`src/rtl/alu_issue_seq.sv`:
```
// Issue sequencer for an external 32-bit combinational ALU: decodes one MIPS op, waits ALU_LAT cycles, returns result.
// Optional signed-overflow reporting for ADD/SUB/ADDI is compiled in with ALU_ISSUE_OVF_EN.
module alu_issue_seq #(
  parameter int unsigned ALU_LAT = 1
) (
  input  logic        clk,
  input  logic        rst_n,
  input  logic        in_valid,
  output logic        in_ready,
  input  logic [5:0]  in_opcode,
  input  logic [5:0]  in_funct,
  input  logic [15:0] in_imm,
  input  logic [31:0] in_rs_val,
  input  logic [31:0] in_rt_val,
  output logic [31:0] alu_a,
  output logic [31:0] alu_b,
  output logic        alu_binvert,
  output logic        alu_cin,
  output logic [1:0]  alu_op,
  input  logic [31:0] alu_res,
  input  logic        alu_co,
  output logic        out_valid,
  input  logic        out_ready,
  output logic [31:0] out_result,
  output logic        out_zero,
  output logic        out_ovf,
  output logic        out_err
);

  // state | meaning
  // IDLE  | ready for a new instruction
  // EXEC  | alu_* held, down-counting to terminal count
  // DONE  | result presented until out_ready
  typedef enum logic [1:0] {S_IDLE, S_EXEC, S_DONE} state_t;

  localparam int unsigned CW = (ALU_LAT > 1) ? $clog2(ALU_LAT) : 1;

  state_t        state, state_nxt;
  logic [CW-1:0] cnt;
  logic          tc;
  logic          is_slt_q, is_err_q;

  logic [31:0] dec_a, dec_b;
  logic        dec_binv, dec_cin, dec_slt, dec_err;
  logic [1:0]  dec_op;
  logic [31:0] b_eff, res_fin;
  logic        vraw;
  logic        unused_co;

  assign unused_co = alu_co;
  assign tc        = (cnt == '0);

  always_comb begin
    dec_a    = in_rs_val;
    dec_b    = in_rt_val;
    dec_binv = 1'b0;
    dec_cin  = 1'b0;
    dec_op   = 2'b10;
    dec_slt  = 1'b0;
    dec_err  = 1'b0;
    case (in_opcode)
      6'h00: begin
        case (in_funct)
          6'h20, 6'h21: ;
          6'h22, 6'h23: begin dec_binv = 1'b1; dec_cin = 1'b1; end
          6'h24: dec_op = 2'b00;
          6'h25: dec_op = 2'b01;
          6'h2A: begin dec_binv = 1'b1; dec_cin = 1'b1; dec_slt = 1'b1; end
          default: dec_err = 1'b1;
        endcase
      end
      6'h08, 6'h09: dec_b = {{16{in_imm[15]}}, in_imm};
      6'h0C: begin dec_b = {16'b0, in_imm}; dec_op = 2'b00; end
      6'h0D: begin dec_b = {16'b0, in_imm}; dec_op = 2'b01; end
      6'h0A: begin
        dec_b    = {{16{in_imm[15]}}, in_imm};
        dec_binv = 1'b1;
        dec_cin  = 1'b1;
        dec_slt  = 1'b1;
      end
      6'h04, 6'h05: begin dec_binv = 1'b1; dec_cin = 1'b1; end
      default: dec_err = 1'b1;
    endcase
    if (dec_err) begin
      dec_a    = '0;
      dec_b    = '0;
      dec_binv = 1'b0;
      dec_cin  = 1'b0;
      dec_op   = 2'b00;
      dec_slt  = 1'b0;
    end
  end

  // vraw is the signed overflow of a +/- b_eff; for SLT it corrects the sign bit
  assign b_eff   = alu_binvert ? ~alu_b : alu_b;
  assign vraw    = (alu_a[31] == b_eff[31]) && (alu_res[31] != alu_a[31]);
  assign res_fin = is_err_q ? 32'b0 :
                   is_slt_q ? {31'b0, alu_res[31] ^ vraw} : alu_res;

  always_ff @(posedge clk) begin
    if (!rst_n) state <= S_IDLE;
    else        state <= state_nxt;
  end

  always_comb begin
    state_nxt = state;
    case (state)
      S_IDLE:  if (in_valid) state_nxt = S_EXEC;
      S_EXEC:  if (tc) state_nxt = S_DONE;
      S_DONE:  if (out_ready) state_nxt = S_IDLE;
      default: state_nxt = S_IDLE;
    endcase
  end

  always_comb begin
    in_ready  = (state == S_IDLE);
    out_valid = (state == S_DONE);
  end

  always_ff @(posedge clk) begin
    if (!rst_n) begin
      cnt         <= '0;
      alu_a       <= '0;
      alu_b       <= '0;
      alu_binvert <= 1'b0;
      alu_cin     <= 1'b0;
      alu_op      <= 2'b00;
      is_slt_q    <= 1'b0;
      is_err_q    <= 1'b0;
      out_result  <= '0;
      out_zero    <= 1'b0;
      out_err     <= 1'b0;
    end else begin
      case (state)
        S_IDLE: if (in_valid) begin
          cnt         <= CW'(ALU_LAT - 1);
          alu_a       <= dec_a;
          alu_b       <= dec_b;
          alu_binvert <= dec_binv;
          alu_cin     <= dec_cin;
          alu_op      <= dec_op;
          is_slt_q    <= dec_slt;
          is_err_q    <= dec_err;
        end
        S_EXEC: begin
          if (tc) begin
            out_result <= res_fin;
            out_zero   <= (res_fin == 32'b0);
            out_err    <= is_err_q;
          end else begin
            cnt <= cnt - 1'b1;
          end
        end
        default: ;
      endcase
    end
  end

`ifdef ALU_ISSUE_OVF_EN
  logic dec_ovf, is_ovf_q, ovf_q;

  assign dec_ovf = ((in_opcode == 6'h00) && ((in_funct == 6'h20) || (in_funct == 6'h22)))
                   || (in_opcode == 6'h08);

  always_ff @(posedge clk) begin
    if (!rst_n) begin
      is_ovf_q <= 1'b0;
      ovf_q    <= 1'b0;
    end else if (state == S_IDLE && in_valid) begin
      is_ovf_q <= dec_ovf;
    end else if (state == S_EXEC && tc) begin
      ovf_q <= is_ovf_q & vraw;
    end
  end

  assign out_ovf = ovf_q;
`else
  assign out_ovf = 1'b0;
`endif

endmodule

```
`config.mk`:
```
export PLATFORM = ihp-sg13g2
export DESIGN_NAME = alu_issue_seq
export DESIGN_NICKNAME = d
export VERILOG_FILES = /design/src/rtl/alu_issue_seq.sv
export SDC_FILE = /design/constraint.sdc
export NUM_CORES = 1
export LEC_CHECK = 0
export ABC_AREA = 0
export ABC_CLOCK_PERIOD_IN_PS = 3150
export BUFFER_PORTS_ARGS = -buffer_cell sg13g2_buf_2
export CORE_AREA = 20 20 149 152
export DETAILED_ROUTE_END_ITERATION = 12
export DIE_AREA = 0 0 169 172
export HOLD_SLACK_MARGIN = 0.1
export PLACE_DENSITY = 0.87
export SYNTH_ARGS = -nofsm -noshare
export SYNTH_HDL_FRONTEND = slang
export SYNTH_SLANG_ARGS = --single-unit
```
`constraint.sdc`:
```
create_clock -name clk -period 3.15 [get_ports clk]
set_clock_uncertainty 0.15 [all_clocks]
set_input_delay 0.1575 -clock clk [delete_from_list [all_inputs] [get_ports clk]]
set_output_delay 0.1575 -clock clk [all_outputs]
set_load 0.01 [all_outputs]
```
==> run summary, run 1 <==
Crit. End Element -> flip-flop
Die Y-Extent -> 172 um
Vias in the first global route -> 5624
Switching pwr -> 509 uW
Root buf cell -> buf_4
Htree depth -> 4
Final ANT Viol Nets -> 0
Well Taps -> 0
Cells after DPL -> 844
Failing checks -> max-fanout violations
Crit start category -> primary input
# resized after CTS -> 0
Clock Latency Late Sink -> 340 ps
Final setup margin -> 985 ps
GRT Total Usage -> 0.141
P_leak -> 301 nW
Synth Register Bits -> 105
Final Instance Area -> 14000 sq um
Final period utilization -> 0.687
Placed cell areas -> 11300 sq um
DRT Wirelength -> 30600 um
Post-CTS Setup Inserts -> 0
Clk pwr share -> 0.249
Starting density of the core -> 0.514
Run status -> finished with violations
R2r startpoint -> state[1]
Largest net degree at the start of global routing -> 17
Final Max Slew Viols -> 0
Internal power -> 2.42 mW
Critical path class -> primary input to flip-flop
WL/cell -> 30.5 um
Comb power frac -> 0.117
Relative slew slack -> 0.868
Ratio of cells with drive above 1 in the final layout -> 0.249
Minimum clock period -> 2160 ps
Worst IR Drop VDD -> 0.00425 V
Clk sinks -> 105
Max-fanout violation count -> 1
CTS Hold Bufs -> 137
Worst stage delay on the critical path -> 430 ps
Layout Utilization -> 0.847
Tightest Pin Transition -> 331 ps
Switch share -> 0.174
Synth-to-layout area growth -> 64.8%
Family with the most delay on the worst path -> buffers and inverters
Die width -> 169 um
Initial antenna violation count -> 0
Final net count -> 1129
CTS Buffer Depth -> 2
IO Port Bufs -> 231
Sequential share of the synthesized area -> 0.605
Synthesized area per cell -> 16.9 sq um
TritonCTS clock tree -> done
Power share of the sequential group -> 0.634
Worst min path class -> flip-flop to flip-flop
Post-route setup TNS -> 0 ps
Num CTS Buffers -> 17
Core area -> 16500 sq um
Placement Setup Slack -> 1290 ps
Post-Syn Area -> 8500 sq um
Crit path arrival time -> 2230 ps
Cells after Synth -> 502
Max FO, Critical Path -> 8
Synth warn -> 1
Row count -> 34
IO Pins -> 234
Antenna fix cells -> 0
Non-Filler Instances -> 1005
PwrDens -> 209 nW/um^2
CP bufs+invs -> 5
Max_cap viols -> 0
Critical path origin -> in_valid
Via/cell ratio -> 5.83
RSZ-0062 raised after global routing -> no
Die ar. -> 29100 sq um
Drt pass-1 iters -> 5
Worst hold margin -> 136 ps
Slowest CP cell -> dlygate4sd3_1
GPL Wtd Cong -> 0.618
Total power -> 2.93 mW
Count of final setup violators -> 0
Final Hold Fails -> 0
Clock Pin Slew Worst Setup and Hold Paths -> 40 ps
Fmax -> 462 MHz
Number of distinct library cells after synthesis -> 25
Critical path cell sequence -> dlygate4sd3_1 > buf_2 > and2_1 > nor2_1 > buf_1 > buf_1 > nand2_1 > o21ai_1 > dlygate4sd3_1
CP Data Required Time -> 3210 ps
Detailed Route Iter0 Violations -> 577
Worst Min Path Start -> alu_a[24]
Hpwl dp -> 18500 um
Residual DRC count -> 0
First-pass GRT wire length -> 44500 um
Routed vias -> 5856
Gr ovfl total -> 0
-- final timing paths --
check	to	slack [ps]	depth (start not counted)
setup / recovery	alu_a[2]	990	9
hold / removal	alu_a[24]	140	2
setup reg to reg	alu_a[2]	1010	8
hold reg to reg	alu_a[24]	140	2
-- layer usage --
layer | global-route usage | share of wire | wire length (um) | up-vias
Metal5 | 0 | 0.0019 | 57 | -
Metal2 | 0.401 | 0.52 | 16000 | 2746
Metal4 | 0.0139 | 0.092 | 2830 | 10
Metal3 | 0.183 | 0.38 | 11800 | 434
Metal1 | - | - | - | 2666
-- synthesized netlist by cell type (all sizes together) --
master | n | share of area
inv | 41 | 0.026
nand4 | 5 | 0.0064
buf | 35 | 0.037
nand2 | 73 | 0.062
a22oi | 33 | 0.042
o21ai | 78 | 0.083
nor2 | 42 | 0.036
and2 | 19 | 0.020
nand3 | 5 | 0.0053
and3 | 1 | 0.0015
tielo | 1 | 0.00085
tiehi | 1 | 0.00085
mux2 | 1 | 0.0021
and4 | 1 | 0.0017
nor4 | 8 | 0.010
nor2b | 6 | 0.0064
a21oi | 39 | 0.042
xor2 | 1 | 0.0017
nor3 | 3 | 0.0041
dfrbpq | 105 | 0.61
nand2b | 4 | 0.0043
-- state kept, by name, summed over array words and instances, names as in the netlist --
signal and count:
alu_a 32, alu_b 32, alu_cin 1, alu_op 2, is_err_q 1, is_slt_q 1
out_err 1, out_result 32, out_zero 1, state 2
-- cells in the final DEF (no fill, tap or decap), types with 39 or more instances in the layout --
cell           instances
buf_2                231
dlygate4sd3_1        137
nand2_1               73
o21ai_1               78
inv_1                 48
a21oi_1               39
dfrbpq_1             105
tiehi                105
buf_1                 42
nor2_1                41
-- cell type report --
| type | instances | area [sq um] |
|---|---|---|
| clock inverter | 7 | 38.1 |
| tie | 106 | 769 |
| multi-input combinational | 319 | 2800 |
| inverter | 41 | 223 |
| clock buffer | 17 | 392 |
| timing repair buffer | 410 | 4640 |
| sequential | 105 | 5140 |
| fill | 507 | 2530 |
-- power by group through the flow --
| stage | clock network [mW] | registers, mW | logic [mW] |
|---|---|---|---|
| after floorplan | 0 | 1.88 | 0.0933 |
| after global placement | 0 | 1.88 | 0.200 |
| after detailed placement | 0 | 1.88 | 0.208 |
| after CTS | 0.727 | 1.86 | 0.315 |
| after global routing | 0.785 | 1.86 | 0.363 |
| final | 0.730 | 1.86 | 0.342 |
-- worst min-delay path, cell delays in order, from the launching register on --
cell      delay [ps]
dfrbpq_1         180
nand2_1           40
o21ai_1           40
-- kinds of logic (layout without fill, tap and decap cells) --
| family | Yosys count | after routing | synth area share |
|---|---|---|---|
| DFF | 105 | 105 | 0.605 |
| xor gates and xnor gates | 1 | 1 | 0.00171 |
| muxes | 1 | 1 | 0.00213 |
| AOI/OAI and AO/OA | 150 | 150 | 0.167 |
| other | 2 | 106 | 0.00171 |
| buffers and inverters | 76 | 475 | 0.0634 |
| and+or+nand+nor | 167 | 167 | 0.159 |
Note: power is estimated with default switching activity, not from simulation.
==> run 2, diff against run 1 <==
==> config.mk (replaced) <==
export PLATFORM = ihp-sg13g2
export DESIGN_NAME = alu_issue_seq
export DESIGN_NICKNAME = d
export VERILOG_FILES = /design/src/rtl/alu_issue_seq.sv
export SDC_FILE = /design/constraint.sdc
export NUM_CORES = 1
export LEC_CHECK = 0
export ABC_AREA = 1
export ABC_CLOCK_PERIOD_IN_PS = 1900
export BUFFER_PORTS_ARGS = -buffer_cell sg13g2_buf_2
export CORE_AREA = 20 20 167 170
export DETAILED_ROUTE_END_ITERATION = 12
export DIE_AREA = 0 0 187 190
export HOLD_SLACK_MARGIN = 0.1
export PLACE_DENSITY = 0.77
export SYNTH_ARGS = -nofsm -noshare
export SYNTH_HDL_FRONTEND = slang
export SYNTH_SLANG_ARGS = --single-unit
==> constraint.sdc (replaced) <==
create_clock -name clk -period 1.9 [get_ports clk]
set_clock_uncertainty 0.15 [all_clocks]
set_input_delay 0.095 -clock clk [delete_from_list [all_inputs] [get_ports clk]]
set_output_delay 0.095 -clock clk [all_outputs]
set_load 0.01 [all_outputs]
==> run 2 against run 1 <==
  * The flow still finishes with violations (max-fanout violations)
  * Final area grew 9.6%
  * Global-route usage shrank 3.7 points
  * Clock power grew to 2.6 times the previous value
  * Largest cell class unchanged
  * Final cell count grew 14%
  * Critical endpoint is now alu_a[17]
  * Worst setup slack lost 920 ps
  * Critical path depth grew 3
  * Area after synthesis grew 12%
==> run summary, run 2 <==
Initial antenna violation count -> 0 (unchanged)
Reg2reg setup slack -> 190 ps (was 1010 ps)
Storage element area -> 5140 sq um (unchanged)
Non-Filler Instances -> 1143 (was 1005)
IO Pins -> 234 (unchanged)
Commonest cells in the netlist -> nand2_1, a21oi_1, dfrbpq_1 (was dfrbpq_1, o21ai_1, nand2_1)
First-pass GRT wire length -> 41600 um (was 44500 um)
Top post-synthesis cells by area -> dfrbpq_1, nand2_1, a21oi_1, o21ai_1, nor2_1 (was dfrbpq_1, o21ai_1, nand2_1, a22oi_1, a21oi_1)
GPL Wtd Cong -> 0.613 (was 0.618)
Synth-to-layout area growth -> 61.3% (was 64.8%)
Worst stage delay on the critical path -> 380 ps (was 430 ps)
GRT Total Usage -> 0.104 (was 0.141)
Fill count -> 920 (was 507)
Family with the most delay on the worst path -> buffers and inverters (unchanged)
DRT Metal2 WL -> 15400 um (was 16000 um)
Critical path cell sequence -> dlygate4sd3_1 > buf_2 > a21oi_1 > nand2_2 > buf_1 > nand3_1 > nand2_2 > nor2b_2 > buf_4 > nand2_2 > a21oi_1 > dlygate4sd3_1 (was dlygate4sd3_1 > buf_2 > and2_1 > nor2_1 > buf_1 > buf_1 > nand2_1 > o21ai_1 > dlygate4sd3_1)
Failing checks -> max-fanout violations (unchanged)
Post-Syn Area -> 9520 sq um (was 8500 sq um)
WL/cell -> 24.5 um (was 30.5 um)
Antenna fix cells -> 0 (unchanged)
Final Max Slew Viols -> 0 (unchanged)
Worst Min Path Start -> in_funct[1] (was alu_a[24])
Critical path class -> primary input to flip-flop (unchanged)
Hold endpoint -> alu_op[1] (was alu_a[24])
Simple-Gate Fraction of Synth Area -> 0.228 (was 0.159)
Routed wl Metal3 -> 11700 um (was 11800 um)
Final Instance Area -> 15300 sq um (was 14000 sq um)
Cell depth of the worst flop-to-flop path -> 11 (was 8)
Most used cell, CP -> nand2_2
R2r startpoint -> is_err_q (was state[1])
Die Y-Extent -> 190 um (was 172 um)
Well Taps -> 0 (unchanged)
TritonCTS clock tree -> done (unchanged)
Max FO, Critical Path -> 8 (unchanged)
Final Hold Fails -> 0 (unchanged)
Final net count -> 1267 (was 1129)
Final setup margin -> 69.7 ps (was 985 ps)
Compound-cell area share of the yosys netlist -> 0.163 (was 0.167)
Die ar. -> 35500 sq um (was 29100 sq um)
Synthesized area per cell -> 15.0 sq um (was 16.9 sq um)
Post-synthesis xor/xnor area fraction -> 0 (was 0.00171)
Slowest CP cell -> dlygate4sd3_1 (unchanged)
DRT Wirelength -> 28000 um (was 30600 um)
Switching pwr -> 972 uW (was 509 uW)
Largest family of logic cells by synthesized area -> simple AND/OR/NAND/NOR gates (was compound AO/OA/AOI/OAI gates)
Routed vias -> 5762 (was 5856)
Largest net degree at the start of global routing -> 17 (unchanged)
Max-fanout violation count -> 1 (unchanged)
Top_reg_cell synth -> dfrbpq_1 (unchanged)
Hold depth -> 8 (was 2)
Most numerous cell in the Yosys netlist -> nand2_1 (was dfrbpq_1)
CP Data Required Time -> 1930 ps (was 3210 ps)
Residual DRC count -> 0 (unchanged)
Multi-input combinational cell area -> 3730 sq um (was 2800 sq um)
Core area -> 21000 sq um (was 16500 sq um)
Worst hold margin -> 131 ps (was 136 ps)
Gr ovfl total -> 0 (unchanged)
Hpwl dp -> 20000 um (was 18500 um)
Cells after DPL -> 987 (was 844)
Minimum clock period -> 1830 ps
FF-to-FF End -> out_zero (was alu_a[2])
Root buf cell -> buf_8 (was buf_4)
Sequential share of the synthesized area -> 0.541 (was 0.605)
Row count -> 38 (was 34)
CTS Buffer Depth -> 2 (unchanged)
Commonest non-fill, non-tap cell in the layout -> buf_2 (unchanged)
Ratio of cells with drive above 1 in the final layout -> 0.250 (was 0.249)
Clk sinks -> 105 (unchanged)
Top Metal Used -> Metal5 (unchanged)
Die width -> 187 um (was 169 um)
Switch share -> 0.171 (was 0.174)
Placed cell areas -> 12400 sq um (was 11300 sq um)
Worst IR Drop VDD -> 0.0180 V (was 0.00425 V)
Largest area contributor in the netlist -> dfrbpq_1 (unchanged)
Clock Latency Late Sink -> 300 ps (was 340 ps)
Crit. End Element -> flip-flop (unchanged)
Max_cap viols -> 0 (unchanged)
Wire length on Metal4 -> 927 um (was 2830 um)
Synth warn -> 1 (unchanged)
Crit start category -> primary input (unchanged)
P_leak -> 487 nW (was 301 nW)
Crit path arrival time -> 1860 ps (was 2230 ps)
Synth Register Bits -> 105 (unchanged)
Run status -> finished with violations (unchanged)
Tightest Pin Transition -> 349 ps (was 331 ps)
Power share of the sequential group -> 0.550 (was 0.634)
Num CTS Buffers -> 17 (unchanged)
CP bufs+invs -> 5 (unchanged)
Count of final setup violators -> 0 (unchanged)
Detailed Route Iter0 Violations -> 333 (was 577)
IO Port Bufs -> 231 (unchanged)
Fmax -> 546 MHz
Internal power -> 4.71 mW (was 2.42 mW)
Biggest regs -> alu_a (32), alu_b (32), out_result (32) (unchanged)
Placement Setup Slack -> 288 ps (was 1290 ps)
Cells after Synth -> 633 (was 502)
Total power -> 5.68 mW (was 2.93 mW)
Via/cell ratio -> 5.04 (was 5.83)
Mux cell area share after synthesis -> 0 (was 0.00213)
Relative slew slack -> 0.861 (was 0.868)
Number of distinct library cells after synthesis -> 23 (was 25)
Htree depth -> 4 (unchanged)
Starting density of the core -> 0.453 (was 0.514)
PwrDens -> 370 nW/um^2 (was 209 nW/um^2)
Commonest non-fill, non-tap cells in the layout -> buf_2, nand2_1, dlygate4sd3_1 (was buf_2, dlygate4sd3_1, dfrbpq_1, tiehi, o21ai_1)
Worst min path class -> primary input to flip-flop (was flip-flop to flip-flop)
Clock Pin Slew Worst Setup and Hold Paths -> 30 ps (was 40 ps)
Vias in the first global route -> 5829 (was 5624)
Final ANT Viol Nets -> 0 (unchanged)
Comb power frac -> 0.115 (was 0.117)
Clk pwr share -> 0.335 (was 0.249)
Final period utilization -> 0.963
Yosys top cell area share -> 0.541 (was 0.605)
Drt pass-1 iters -> 5 (unchanged)
## run 2: changes by cell type in the layout (fill, tap and decap cells not counted), sizes merged, moves of 9 or more
cell and change:
and2 -16, a22oi -33, inv -9, nand2 +111, a21oi +66, o21ai -12
buf +29, nand3 +17
## run 2: worst max-delay path by stage
stage	startpoint	endpoint	cells past startpoint
finish	in_opcode[0]	alu_a[17]	12
global route	in_opcode[0]	alu_a[17]	12
CTS	in_opcode[0]	alu_a[17]	11
detailed placement	state[0]	alu_a[22]	9
global placement	in_opcode[3]	alu_a[22]	11
floorplan	state[0]	alu_b[22]	10
## run 2: routing by layer
layer / GRT usage / vias to the layer above
Metal4: 0.00236 / 2
Metal1: - / 3050
Metal3: 0.154 / 150
Metal5: 0 / -
Metal2: 0.272 / 2560
## run 2: area by class of cell
type	instances	share of cell area
tie cells	106	0.0501
clock buffers	17	0.0488
flip-flops and latches	105	0.335
repair buffers	431	0.309
multi-input cells	445	0.243
clock inverters	7	0.00248
inverters	32	0.0116
## run 2: repair_timing
| item | in CTS | in global routing |
|---|---|---|
| endpoints found under the hold margin | 104 | 0 |
| resized for setup | 0 | 8 |
| hold buffers | 129 | 0 |
| endpoints found under the setup margin | 0 | 18 |
| setup buffers | 0 | 3 |
## run 2: worst reg2reg max path, stage by stage, from the launching register on
cell,delay [ps]
dfrbpq_1,200
nor2_1,210
buf_1,160
buf_1,150
o21ai_1,80
nand2_1,50
nor2_1,40
nand2_1,50
nor2_1,30
dlygate4sd3_1,370
nand2_1,40
a21oi_1,50
## run 2: per-stage QoR
stage / util / TNS [ps]
final: 0.730 / 0
after global routing: 0.730 / -9.09
after CTS: 0.728 / 0
after detailed placement: 0.590 / 0
after global placement: 0.590 / 0
after floorplan: - / 0
## run 2: logic make-up after synthesis
family / count (synthesis)
other: 2
AND/OR/NAND/NOR: 274
buffers and inverters: 81
flip-flops: 105
AO/OA/AOI/OAI: 171
## run 2: power by group through the flow
stage | Combinational, mW | Sequential, mW | Clock (mW)
after detailed placement | 0.458 | 3.15 | 0
after global routing | 0.710 | 3.13 | 2.02
final | 0.652 | 3.12 | 1.90
after CTS | 0.628 | 3.12 | 1.94
after floorplan | 0.223 | 3.16 | 0
after global placement | 0.453 | 3.15 | 0
==> run 3, diff against run 2 <==
--- a/config.mk
+++ b/config.mk
@@ -12,6 +12,7 @@
 export DETAILED_ROUTE_END_ITERATION = 12
 export DIE_AREA = 0 0 187 190
 export HOLD_SLACK_MARGIN = 0.1
+export MAX_ROUTING_LAYER = Metal4
 export PLACE_DENSITY = 0.77
 export SYNTH_ARGS = -nofsm -noshare
 export SYNTH_HDL_FRONTEND = slang
==> run 3 against run 2 <==
  * Combinational power about the same
  * Final cell count stayed put
  * The run still ends with max-fanout violations unresolved
  * Critical endpoint unchanged
  * Sequential power is essentially flat
  * Fmax rose by 0.31%
  * Total power about the same
  * Worst setup slack improved by 5.7 ps
  * Largest power group unchanged
  * First-iteration DRC count is 6.6% higher
==> run summary, run 3 (synthesized netlist as in run 2, its figures left out) <==
Final net count -> 1267 (unchanged)
P_leak -> 487 nW (unchanged)
Gr ovfl total -> 0 (unchanged)
Num CTS Buffers -> 17 (unchanged)
Vias in the first global route -> 5875 (was 5829)
GRT Total Usage -> 0.143 (was 0.104)
Routed vias -> 5778 (was 5762)
Crit start category -> primary input (unchanged)
DRT Metal2 WL -> 15200 um (was 15400 um)
DRT Wirelength -> 28100 um (was 28000 um)
Cell depth of the worst flop-to-flop path -> 11 (unchanged)
Antenna fix cells -> 0 (unchanged)
Well Taps -> 0 (unchanged)
TritonCTS clock tree -> done (unchanged)
Die ar. -> 35500 sq um (unchanged)
Crit. End Element -> flip-flop (unchanged)
Die Y-Extent -> 190 um (unchanged)
PwrDens -> 370 nW/um^2 (about the same)
Biggest regs -> alu_a (32), alu_b (32), out_result (32) (unchanged)
Final ANT Viol Nets -> 0 (unchanged)
Max_cap viols -> 0 (unchanged)
Crit path arrival time -> 1850 ps (was 1860 ps)
Relative slew slack -> 0.861 (about the same)
Final period utilization -> 0.960 (was 0.963)
Hpwl dp -> 20000 um (unchanged)
Synth-to-layout area growth -> 61.3% (unchanged)
Starting density of the core -> 0.453 (unchanged)
Worst IR Drop VDD -> 0.0180 V (about the same)
Tightest Pin Transition -> 349 ps (about the same)
First-pass GRT wire length -> 41700 um (was 41600 um)
Commonest non-fill, non-tap cell in the layout -> buf_2 (unchanged)
Count of final setup violators -> 0 (unchanged)
Fmax -> 548 MHz (was 546 MHz)
WL/cell -> 24.6 um (was 24.5 um)
Routed wl Metal3 -> 11600 um (was 11700 um)
Wire length on Metal4 -> 1220 um (was 927 um)
Max-fanout violation count -> 1 (unchanged)
IO Port Bufs -> 231 (unchanged)
Worst hold margin -> 132 ps (was 131 ps)
Core area -> 21000 sq um (unchanged)
Drt pass-1 iters -> 5 (unchanged)
Row count -> 38 (unchanged)
Residual DRC count -> 0 (unchanged)
Via/cell ratio -> 5.06 (was 5.04)
Ratio of cells with drive above 1 in the final layout -> 0.250 (unchanged)
Htree depth -> 4 (unchanged)
Final Max Slew Viols -> 0 (unchanged)
GPL Wtd Cong -> 0.770 (was 0.613)
Hold depth -> 8 (unchanged)
Clock Latency Late Sink -> 300 ps (about the same)
Detailed Route Iter0 Violations -> 355 (was 333)
Clk sinks -> 105 (unchanged)
Initial antenna violation count -> 0 (unchanged)
Minimum clock period -> 1820 ps (was 1830 ps)
Root buf cell -> buf_8 (unchanged)
Run status -> finished with violations (unchanged)
Failing checks -> max-fanout violations (unchanged)
Commonest non-fill, non-tap cells in the layout -> buf_2, nand2_1, dlygate4sd3_1 (unchanged)
Final Hold Fails -> 0 (unchanged)
Max FO, Critical Path -> 8 (unchanged)
Clock Pin Slew Worst Setup and Hold Paths -> 30 ps (about the same)
Critical path class -> primary input to flip-flop (unchanged)
Die width -> 187 um (unchanged)
Largest net degree at the start of global routing -> 17 (unchanged)
CP Data Required Time -> 1930 ps (about the same)
CTS Buffer Depth -> 2 (unchanged)
Post-route setup TNS -> 0 ps (unchanged)
IO Pins -> 234 (unchanged)
Worst min path class -> primary input to flip-flop (unchanged)
## run 3: power by group
part | switching (mW) | total (mW) | internal (mW)
sequential | 0.0291 | 3.12 | 3.09
clock | 0.630 | 1.90 | 1.27
combinational | 0.310 | 0.651 | 0.340
## run 3: cell type report
cell class / instances / area [sq um]
clock buffers: 17 / 749
clock inverters: 7 / 38.1
fillers: 920 / 5680
inverters: 32 / 178
multi-input cells: 445 / 3730
flip-flops and latches: 105 / 5140
tie cells: 106 / 769
repair buffers: 431 / 4740
## run 3: path summary, 6_finish.rpt
path	startpoint	endpoint	slack, ps
min reg2reg	out_err	out_err	150
min	in_funct[1]	alu_op[1]	130
max reg2reg	is_err_q	out_zero	180
max	in_opcode[0]	alu_a[17]	80
## run 3: per-layer routing
layer | global-route usage | vias up | share of wire
Metal1 | - | 3048 | -
Metal2 | 0.272 | 2531 | 0.54
Metal3 | 0.153 | 199 | 0.42
Metal4 | 0.00248 | 0 | 0.044
Metal5 | - | - | 0
## run 3: timing repair
action	in CTS	in global routing
hold buffers	129	0
hold endpoints to repair	104	0
setup buffers	0	3
endpoints found under the setup margin	0	18
gates resized for setup	0	8
## run 3: critical path, stage by stage
cell and delay [ps]:
dlygate4sd3_1 370, buf_2 100, a21oi_1 110, nand2_2 120
buf_1 90, nand3_1 50, nand2_2 50, nor2b_2 150
buf_4 190, nand2_2 50, a21oi_1 70, dlygate4sd3_1 390
## run 3: through the flow
step / std cells / total power [mW] / worst slack [ps] / utilization / area [sq um]
floorplan: 737 / 3.38 / 715 / - / 10300
global placement: 987 / 3.60 / 311 / 0.590 / 12400
detailed placement: 987 / 3.61 / 288 / 0.590 / 12400
CTS: 1140 / 5.69 / 12.3 / 0.728 / 15300
global route: 1143 / 5.86 / -6.56 / 0.730 / 15300
finish: 1143 / 5.68 / 75.4 / 0.730 / 15300
